$ cat src/rtl/fir_sample_feeder.sv
// Sample FIFO that hands one sample per filter frame to the FIR MAC.
// Holds xn steady across a frame, pulses frame_start, flags underrun.
//
// Ports:
//   clk, global_reset     clock, async active-high reset
//   in_data/valid/ready   upstream sample handshake
//   run                   frame counter enable
//   clr_underrun          clears the sticky underrun flag
//   xn                    sample for the current frame
//   frame_start           pulse in the first cycle of a new xn
//   underrun              sticky: a boundary found the FIFO empty
//   level                 FIFO occupancy, 0..DEPTH
module fir_sample_feeder #(
    parameter int DATA_W    = 8,
    parameter int DEPTH     = 8,
    parameter int FRAME_LEN = 5
) (
    input  logic                     clk,
    input  logic                     global_reset,
    input  logic [DATA_W-1:0]        in_data,
    input  logic                     in_valid,
    output logic                     in_ready,
    input  logic                     run,
    input  logic                     clr_underrun,
    output logic [DATA_W-1:0]        xn,
    output logic                     frame_start,
    output logic                     underrun,
    output logic [$clog2(DEPTH):0]   level
);

    localparam int PTR_W = $clog2(DEPTH);
    localparam int LVL_W = PTR_W + 1;
    localparam int CNT_W = $clog2(FRAME_LEN);

    localparam logic [CNT_W-1:0] CNT_LAST = CNT_W'(FRAME_LEN - 1);
    localparam logic [LVL_W-1:0] LVL_FULL = LVL_W'(DEPTH);

    logic [DATA_W-1:0] mem [DEPTH];

    logic [PTR_W-1:0]  wr_ptr_q, wr_ptr_d;
    logic [PTR_W-1:0]  rd_ptr_q, rd_ptr_d;
    logic [LVL_W-1:0]  level_q, level_d;
    logic [CNT_W-1:0]  cnt_q, cnt_d;
    logic [DATA_W-1:0] xn_q, xn_d;
    logic              fs_q, fs_d;
    logic              un_q, un_d;

    logic boundary;
    logic empty;
    logic push;
    logic pop;

    assign in_ready    = (level_q != LVL_FULL);
    assign xn          = xn_q;
    assign frame_start = fs_q;
    assign underrun    = un_q;
    assign level       = level_q;

    assign boundary = run && (cnt_q == CNT_LAST);
    assign empty    = (level_q == '0);
    assign push     = in_valid && in_ready;
    // Pop decides on the pre-edge level, so a push on the same
    // edge into an empty FIFO is never bypassed to xn.
    assign pop      = boundary && !empty;

    always_comb begin
        wr_ptr_d = wr_ptr_q;
        rd_ptr_d = rd_ptr_q;
        level_d  = level_q;
        cnt_d    = cnt_q;
        xn_d     = xn_q;
        fs_d     = 1'b0;
        un_d     = un_q;

        if (push) begin
            wr_ptr_d = wr_ptr_q + PTR_W'(1);
        end

        if (run) begin
            if (cnt_q == CNT_LAST) begin
                cnt_d = '0;
            end else begin
                cnt_d = cnt_q + CNT_W'(1);
            end
        end

        if (clr_underrun) begin
            un_d = 1'b0;
        end

        if (boundary) begin
            fs_d = 1'b1;
            if (pop) begin
                xn_d     = mem[rd_ptr_q];
                rd_ptr_d = rd_ptr_q + PTR_W'(1);
            end else begin
                // Zero-stuff so the filter keeps its frame timing.
                xn_d = '0;
                un_d = 1'b1;
            end
        end

        unique case ({push, pop})
            2'b10:   level_d = level_q + LVL_W'(1);
            2'b01:   level_d = level_q - LVL_W'(1);
            default: level_d = level_q;
        endcase
    end

    always_ff @(posedge clk) begin
        if (push) begin
            mem[wr_ptr_q] <= in_data;
        end
    end

    always_ff @(posedge clk or posedge global_reset) begin
        if (global_reset) begin
            wr_ptr_q <= '0;
            rd_ptr_q <= '0;
            level_q  <= '0;
            cnt_q    <= '0;
            xn_q     <= '0;
            fs_q     <= 1'b0;
            un_q     <= 1'b0;
        end else begin
            wr_ptr_q <= wr_ptr_d;
            rd_ptr_q <= rd_ptr_d;
            level_q  <= level_d;
            cnt_q    <= cnt_d;
            xn_q     <= xn_d;
            fs_q     <= fs_d;
            un_q     <= un_d;
        end
    end

endmodule

$ cat config.mk
export PLATFORM = asap7
export DESIGN_NAME = fir_sample_feeder
export DESIGN_NICKNAME = d
export VERILOG_FILES = /design/src/rtl/fir_sample_feeder.sv
export SDC_FILE = /design/constraint.sdc
export NUM_CORES = 1
export LEC_CHECK = 0
export ABC_AREA = 1
export BUFFER_PORTS_ARGS = -buffer_cell BUFx2_ASAP7_75t_R
export CORE_MARGIN = 1
export CORE_UTILIZATION = 45
export CORNER = TC
export DETAILED_ROUTE_END_ITERATION = 10
export PLACE_DENSITY = 0.61
export SYNTH_ARGS = -nofsm -noshare
export SYNTH_HDL_FRONTEND = slang
export SYNTH_SLANG_ARGS = --single-unit
$ cat constraint.sdc
# times in ps, capacitances in fF
create_clock -name clk -period 568 [get_ports clk]
set_clock_uncertainty 5 [all_clocks]
set_input_delay 56.8 -clock clk [delete_from_list [all_inputs] [get_ports clk]]
set_output_delay 56.8 -clock clk [all_outputs]
set_load 1 [all_outputs]
==> metrics.yaml, run 1 <==
outcome: "complete, no violations"
vias: 3986
cp-start-kind: "register"
syn_avg_cell_area_um2: 0.141
vdd_drop_max_uv: 3880
fin_setup_tns_ps: 0
reg2reg_to: "level[2]"
grt_pass1_wl_mm: 1.91
clockBufferDepth: 2
pre_cts_ws_ps: 152
nNetsFinal: 514
die-area_um2: 194
drc: 0
dr.pass1.iters: 4
mostFrequentLayoutCells: "OAI21x1, DFFHQNx1, INVx1"
synth_top_area_cell: "DFFHQNx1"
crit_type: "register to register"
die_w_um: 13.9
postLayoutCoreUtil: 0.503
ys_top_cells_by_area: "DFFHQNx1, OAI21x1, DFFASRHQNx1"
cts_root_buf: "BUFx4"
p_per_area_nw_per_um2: 14200
worst-r2r-setup-slack_ps: 160
fillCellCount: 703
required_ps: 610
p_leak_nw: 48.2
cp_max_fo: 15
final_common_cell: "OAI21x1"
min-delay-start: "clr_underrun"
postCtsResizedCells: 0
diodes: 0
max_freq_mhz: 2450
grt-ovfl-total: 0
rr_worst_depth: 10
ys.warnings.count: 1
endpoint_kind: "register"
core_region_area_um2: 138
place_congestion: 0.609
grt_max_degree: 24
cts_hold_repair.buffers: 0
num_rows: 43
synth_seq_cells: 87
cts_made_buffers: 9
synthFlopType: "DFFHQNx1"
tightest_slew_ps: 207
clkSlewWorstSetupHoldPaths_ps: 25
drive_gt1_frac: 0.206
timing.hold.ws_ps: 6.59
yosysSeqAreaShare: 0.428
r2r_start: "cnt_q[1]"
wirelength_mm: 1.20
netlist_area_um2: 63.9
fp.dieH_um: 13.9
period_share: 0.718
antenna_left: 0
ys_types: 33
drv_cap: 0
setup_viol: 0
cts_setup_buffers: 0
port_buffers: 27
drt_iter0_drc: 96
synth-async-reset-ratio: 0.264
layout_min_cycle_time_ps: 408
clkSinkCount: 87
slew_violations: 0
post_drt_wl_per_cell_um: 2.03
viasPerCell: 6.74
synth_top_cell_area_share: 0.292
cts_tree: "built"
dp_hpwl_um: 915
max-slew-margin-rel: 0.355
placed_cell_area_um2: 67.5
hold_viol: 0
grt_pass1_vias: 3643
pin_count: 28
h-tree-depth: 3
clock_latency_ps: 65
whs_path_depth: 3
holdPathEnd: "underrun"
fin_ws_ps: 160
fin_area_um2: 69.4
hold_path.class: "input pin to register"
cp_data_arrival_time_ps: 450
syn_to_final_growth_pct: 8.50
syn_inst: 455
rsz0062_at_grt: "false"
grt_use_total: 0.0797
start_util: 0.464
-- critical path, cell delays in order (launching register included) --
cell and delay, ps:
DFFASRHQNx1 78, AND2x2 38, NAND2x2 35, NOR2x2 54, NAND2x1 33, INVx1 18
FAx1 43, INVx1 30, AOI21x1 22, NOR3x1 17, NOR2x1 14
-- report_power, final --
group / leakage, nW / total [mW] / switching (mW) / internal [mW]
clock: 2.37 / 0.118 / 0.0600 / 0.0583
combinational: 27.3 / 0.465 / 0.270 / 0.194
sequential: 18.6 / 0.400 / 0.0709 / 0.330
-- flip-flops by register name (all words and copies together) (netlist names) --
name,count
underrun,1
xn,8
level,4
mem,64
rd_ptr_q,3
wr_ptr_q,3
frame_start,1
cnt_q,3
-- routing by layer --
metal / global-route usage / vias to the layer above / routed length, µm
M1: - / 1562 / -
M2: 0.196 / 2259 / 526
M3: 0.149 / 141 / 574
M4: 0.0265 / 24 / 76
M5: 0.0190 / 0 / 22
M6: 0 / 0 / 0
M7: 0 / - / 0
-- cell families after synthesis --
group,count (synthesis),synth area share
xor+xnor,8,0.0201
flops,87,0.428
other cells,1,0.000684
simple gates,99,0.160
fa+ha+maj,1,0.00319
compound gates,181,0.311
buf+inv,78,0.0768
-- cells in the mapped netlist (2+ instances only) --
library cell and n:
AND2x2 3, AO21x1 49, AOI211x1 3, AOI21x1 16
AOI221x1 5, BUFx12f 3, BUFx2 8, BUFx3 4
BUFx6f 3, DFFASRHQNx1 23, DFFHQNx1 64, INVx1 57
INVx2 2, NAND2x1 52, NAND2x2 8, NAND3x1 2
NAND3x2 3, NOR2x1 18, NOR2x2 2, OA21x2 28
OAI21x1 78, OR3x1 6, XOR2x2 8
-- area by class of cell --
class	instances	area, µm²	share of cell area
clock buffers	14	1.78	0.0256
clock inverters	2	0.117	0.00168
inverters	60	2.76	0.0397
multi-input cells	289	31.6	0.456
flip-flops and latches	87	27.4	0.395
well taps	86	2.51	0.0361
tie cells	23	1.01	0.0145
repair buffers	30	2.23	0.0321
-- worst max path at each step --
stage	startpoint	to	slack [ps]	cells past startpoint
after global placement	run	level[2]	161	12
after global routing	cnt_q[1]	level[2]	139	10
final	cnt_q[1]	level[2]	160	10
after detailed placement	run	level[2]	152	12
after floorplan	level[0]	level[2]	207	12
after CTS	cnt_q[1]	level[2]	159	10
-- metrics by stage --
stage / power (mW) / cells
finish: 0.984 / 591
global route: 1.02 / 591
CTS: 0.989 / 591
detailed placement: 0.875 / 575
global placement: 0.873 / 575
floorplan: 0.822 / 477
No activity file was read; power rests on OpenSTA's default activity.
==> run 2: changes to the inputs <==
==> constraint.sdc (replaced) <==
# times in ps, capacitances in fF
create_clock -name clk -period 410 [get_ports clk]
set_clock_uncertainty 5 [all_clocks]
set_input_delay 41 -clock clk [delete_from_list [all_inputs] [get_ports clk]]
set_output_delay 41 -clock clk [all_outputs]
set_load 1 [all_outputs]
==> metrics.yaml, run 2 (synthesis results as in run 1) <==
rr_worst_depth: 11  # was 10
largest_reg_flops: 64  # unchanged
placed_cell_area_um2: 67.8  # was 67.5 µm²
worst-r2r-setup-slack_ps: 56  # was 160 ps
vias: 3994  # was 3,986
core_region_area_um2: 138  # unchanged
clkSlewWorstSetupHoldPaths_ps: 26  # was 25 ps
antenna_left: 0  # unchanged
outcome: "complete, no violations"  # unchanged
mostFrequentLayoutCells: "OAI21x1, DFFHQNx1, INVx1"  # unchanged
regMostFlops: "mem"  # unchanged
dp_hpwl_um: 886  # was 915 µm
reg2reg_to: "level[2]"  # unchanged
p_per_area_nw_per_um2: 19500  # was 14,200 nW/µm²
cp_max_fo: 5  # was 15
cts_root_buf: "BUFx4"  # unchanged
hold_viol: 0  # unchanged
num_rows: 43  # unchanged
dr.pass1.iters: 3  # was 4
final_common_cell: "OAI21x1"  # unchanged
min-delay-start: "clr_underrun"  # unchanged
pin_count: 28  # unchanged
slew_violations: 0  # unchanged
dr_wl_m3_um: 562  # was 574 µm
vdd_drop_max_uv: 5850  # was 3880 µV
clockBufferDepth: 2  # unchanged
grt_pass1_vias: 3608  # was 3,643
whs_path_depth: 4  # was 3
grt_max_degree: 24  # unchanged
crit_type: "register to register"  # unchanged
viasPerCell: 6.60  # was 6.74
clkSinkCount: 87  # unchanged
wirelength_mm: 1.19  # was 1.20 mm
post_drt_wl_per_cell_um: 1.97  # was 2.03 µm
cts_tree: "built"  # unchanged
endpoint_kind: "register"  # unchanged
required_ps: 452  # was 610 ps
cp-start-kind: "register"  # unchanged
port_buffers: 27  # unchanged
holdPathEnd: "underrun"  # unchanged
tightest_slew_ps: 211  # was 207 ps
fin_area_um2: 70.7  # was 69.4 µm²
nNetsFinal: 528  # was 514
max_freq_mhz: 2830  # was 2450 MHz
fp.dieH_um: 13.9  # unchanged
syn_to_final_growth_pct: 10.5  # was 8.50%
h-tree-depth: 3  # unchanged
cts_made_buffers: 9  # unchanged
layout_min_cycle_time_ps: 354  # was 408 ps
diodes: 0  # unchanged
grt_use_total: 0.0790  # was 0.0797
r2r_start: "level[0]"  # was cnt_q[1]
routedLengthm2_um: 515  # was 526 µm
fin_setup_tns_ps: 0  # unchanged
drive_gt1_frac: 0.229  # was 0.206
drt_iter0_drc: 65  # was 96
p_leak_nw: 49.8  # was 48.2 nW
hold_path.class: "input pin to register"  # unchanged
cts_setup_buffers: 0  # unchanged
setup_viol: 0  # unchanged
max-slew-margin-rel: 0.339  # was 0.355
place_congestion: 0.518  # was 0.609
clock_latency_ps: 66  # was 65 ps
die-area_um2: 194  # unchanged
period_share: 0.863  # was 0.718
rsz0062_at_grt: "false"  # unchanged
drv_cap: 0  # unchanged
drc: 0  # unchanged
die_w_um: 13.9  # unchanged
cp_data_arrival_time_ps: 395  # was 450 ps
grt_pass1_wl_mm: 1.89  # was 1.91 mm
dr_wl_m4_um: 81  # was 76 µm
grt-ovfl-total: 0  # unchanged
start_util: 0.464  # unchanged
[run 2: cell types whose count changed in the layout (fill, tap and decap cells not counted), moves of 2 or more]
cell,delta
BUFx10,+3
BUFx2,+9
BUFx3,+4
BUFx4f,-3
BUFx8,+2
INVx5,+2
[run 2: how the worst max path moves through the flow]
stage,start,to,slack (ps)
floorplan,level[0],level[2],49
global placement,level[2],level[2],63
detailed placement,cnt_q[0],level[2],56
CTS,cnt_q[1],level[2],55
global route,level[0],level[2],37
finish,level[0],level[2],56
[run 2: worst max-delay path, stage by stage (launching register included)]
cell	delay (ps)
DFFASRHQNx1	83
NAND2x1	31
INVx1	19
AOI21x1	20
INVx2	17
NAND2x1	20
INVx1	14
FAx1	41
INVx1	30
AOI21x1	22
NOR3x1	16
NOR2x1	15
[run 2: layer usage]
layer | global-route usage | vias to the layer above | part of all wire
M4 | 0.0195 | 24 | 0.068
M1 | - | 1590 | -
M6 | 0 | 0 | 0
M2 | 0.192 | 2216 | 0.43
M5 | 0.0265 | 0 | 0.024
M7 | 0 | - | 0
M3 | 0.150 | 164 | 0.47
[run 2: stage by stage]
step / instances / total power, mW / setup WS, ps / hold slack, ps / util
floorplan: 477 / 1.14 / 48.6 / 43.1 / -
global placement: 579 / 1.21 / 63.0 / 57.2 / 0.492
detailed placement: 579 / 1.22 / 56.3 / 58.0 / 0.492
CTS: 605 / 1.39 / 55.4 / 3.55 / 0.512
global route: 605 / 1.44 / 36.9 / 2.33 / 0.512
finish: 605 / 1.38 / 56.3 / 6.34 / 0.512
[run 2: final cells by class]
type | instances | area [µm²]
Clock inverter | 2 | 0.204
Inverter | 60 | 2.76
Fill cell | 725 | 67.3
Multi-Input combinational cell | 289 | 31.6
Timing Repair Buffer | 44 | 3.31
Clock buffer | 14 | 1.88
Tie cell | 23 | 1.01
Tap cell | 86 | 2.51
Sequential cell | 87 | 27.4
[run 2: where the power goes]
part	internal, mW	switching, mW
combinational	0.274	0.388
clock	0.0893	0.0882
sequential	0.456	0.0840
total	0.820	0.560
[run 2: timing repair]
item | in CTS | in global routing
hold endpoints to repair | 23 | 0
resized for setup | 0 | 0
hold buffers | 10 | 0
setup endpoints to repair | 0 | 0
==> run 3: changes to the inputs <==
--- a/config.mk
+++ b/config.mk
@@ -5,7 +5,7 @@
 export SDC_FILE = /design/constraint.sdc
 export NUM_CORES = 1
 export LEC_CHECK = 0
-export ABC_AREA = 1
+export ABC_AREA = 0
 export BUFFER_PORTS_ARGS = -buffer_cell BUFx2_ASAP7_75t_R
 export CORE_MARGIN = 1
 export CORE_UTILIZATION = 45
==> metrics.yaml, run 3 <==
synth_seq_cells: 87  # unchanged
drt_iter0_drc: 89  # was 65
worst-r2r-setup-slack_ps: 84  # was 56 ps
vias: 3635  # was 3,994
r2r_start: "level[2]"  # was level[0]
tightest_slew_ps: 191  # was 211 ps
antenna_left: 0  # unchanged
dr.pass1.iters: 3  # unchanged
wirelength_mm: 1.09  # was 1.19 mm
pin_count: 28  # unchanged
grt-ovfl-total: 0  # unchanged
whs_path_depth: 2  # was 4
postLayoutCoreUtil: 0.491  # was 0.512
synth_top_cell_area_share: 0.315  # was 0.292
rr_worst_depth: 5  # was 11
largest_reg_flops: 64  # unchanged
timing.hold.ws_ps: 4.13  # was 6.34 ps
drive_gt1_frac: 0.271  # was 0.229
syn_avg_cell_area_um2: 0.141  # about the same
grt_use_total: 0.0778  # was 0.0790
yosysSeqAreaShare: 0.462  # was 0.428
syn_inst: 420  # was 455
holdPathEnd: "mem[5][0]"  # was underrun
cts_setup_buffers: 0  # unchanged
max-slew-margin-rel: 0.403  # was 0.339
clkSlewWorstSetupHoldPaths_ps: 25  # was 26 ps
hold_viol: 0  # unchanged
core_region_area_um2: 130  # was 138 µm²
final_common_cell: "AO21x1"  # was OAI21x1
cp_max_fo: 16  # was 5
required_ps: 464  # was 452 ps
fp.dieH_um: 13.5  # was 13.9 µm
grt_pass1_wl_mm: 1.73  # was 1.89 mm
nNetsFinal: 471  # was 528
clockBufferDepth: 2  # unchanged
vdd_drop_max_uv: 5250  # was 5850 µV
num_rows: 42  # was 43
cts_hold_repair.buffers: 2  # was 10
grt_max_degree: 34  # was 24
dr_wl_m3_um: 509  # was 562 µm
die-area_um2: 182  # was 194 µm²
post_drt_wl_per_cell_um: 2.00  # was 1.97 µm
ys.warnings.count: 1  # unchanged
reg2reg_to: "mem[0][6]"  # was level[2]
cp-start-kind: "register"  # unchanged
cts_made_buffers: 9  # unchanged
setup_viol: 0  # unchanged
top_layer: "M5"  # unchanged
stdcell_count: 546  # was 605
dp_hpwl_um: 737  # was 886 µm
mostFrequentLayoutCells: "AO21x1, DFFHQNx1, NOR2x1"  # was OAI21x1, DFFHQNx1, INVx1
outcome: "complete, no violations"  # unchanged
p_leak_nw: 44.7  # was 49.8 nW
fin_ws_ps: 83.5  # was 56.3 ps
min-delay-start: "in_data[0]"  # was clr_underrun
crit_type: "register to register"  # unchanged
post_synth_most_frequent_cells: "AO21x1, DFFHQNx1, NOR2x1"  # was OAI21x1, DFFHQNx1, INVx1
synthFlopType: "DFFHQNx1"  # unchanged
synth_top_area_cell: "DFFHQNx1"  # unchanged
slew_violations: 0  # unchanged
period_share: 0.796  # was 0.863
endpoint_kind: "register"  # unchanged
max_freq_mhz: 3060  # was 2830 MHz
fin_setup_tns_ps: 0  # unchanged
grt_pass1_vias: 3310  # was 3,608
hold_path.class: "input pin to register"  # unchanged
ys_types: 31  # was 33
yosysMostFrequentCell: "AO21x1"  # was OAI21x1
place_congestion: 0.548  # was 0.518
drc: 0  # unchanged
cts_root_buf: "BUFx4"  # unchanged
clock_latency_ps: 65  # was 66 ps
drv_cap: 0  # unchanged
netlist_area_um2: 59.3  # was 63.9 µm²
cp_data_arrival_time_ps: 381  # was 395 ps
h-tree-depth: 3  # unchanged
die_w_um: 13.5  # was 13.9 µm
start_util: 0.457  # was 0.464
synth-async-reset-ratio: 0.264  # unchanged
pre_cts_ws_ps: 88.0  # was 56.3 ps
regMostFlops: "mem"  # unchanged
dr_wl_m4_um: 75  # was 81 µm
rsz0062_at_grt: "false"  # unchanged
ys_top_cells_by_area: "DFFHQNx1, DFFASRHQNx1, AO21x1"  # was DFFHQNx1, OAI21x1, DFFASRHQNx1
clkSinkCount: 87  # unchanged
routedLengthm2_um: 479  # was 515 µm
dp_cells: 527  # was 579
diodes: 0  # unchanged
p_per_area_nw_per_um2: 20400  # was 19,500 nW/µm²
viasPerCell: 6.66  # was 6.60
cts_tree: "built"  # unchanged
layout_min_cycle_time_ps: 326  # was 354 ps
syn_to_final_growth_pct: 7.53  # was 10.5%
postCtsResizedCells: 0  # unchanged
port_buffers: 27  # unchanged
run 3: power by group:
part / internal (mW) / total [mW] / switching (mW)
combinational: 0.313 / 0.562 / 0.248
clock: 0.0838 / 0.165 / 0.0816
sequential: 0.467 / 0.574 / 0.108
total: 0.864 / 1.30 / 0.437
run 3: worst max-delay path: stages, from the launching register on:
cell and delay, ps:
DFFASRHQNx1 85, NAND3x2 36, OA21x2 41, AND4x1 92
NOR2x1 25, AO21x2 29
run 3: worst max-delay path by stage:
stage	endpoint	slack, ps	depth (start not counted)	start
global route	mem[2][7]	71	5	level[2]
finish	mem[0][6]	84	5	level[2]
CTS	mem[2][7]	84	5	level[2]
detailed placement	mem[2][7]	88	4	level[2]
global placement	mem[2][7]	91	4	level[2]
floorplan	level[2]	104	8	level[0]
run 3: layer usage:
metal  vias to the layer above  GRT usage
M6                           0          0
M4                          24     0.0183
M7                           -          0
M2                        2028      0.191
M3                         134      0.147
M1                        1449          -
M5                           0     0.0263
run 3: final cells by class:
cell class	count	area [µm²]
inverters	29	1.27
fillers	680	66.1
clock inverters	1	0.0729
multi-input cells	274	27.3
clock buffers	15	1.85
flip-flops and latches	87	27.4
well taps	84	2.45
tie cells	23	1.01
repair buffers	33	2.45
run 3: per-stage QoR:
step | total power, mW | area (µm²)
floorplan | 1.10 | 60.2
global placement | 1.14 | 61.6
detailed placement | 1.15 | 61.6
CTS | 1.31 | 63.7
global route | 1.35 | 63.7
finish | 1.30 | 63.7
run 3: logic make-up after synthesis:
logic type	after synthesis	synth area share
and+or+nand+nor	122	0.187
xor gates and xnor gates	8	0.0216
other	1	0.000738
buffers and inverters	58	0.0775
AOI/OAI and AO/OA	143	0.248
DFF	87	0.462
adders and majority gates	1	0.00344
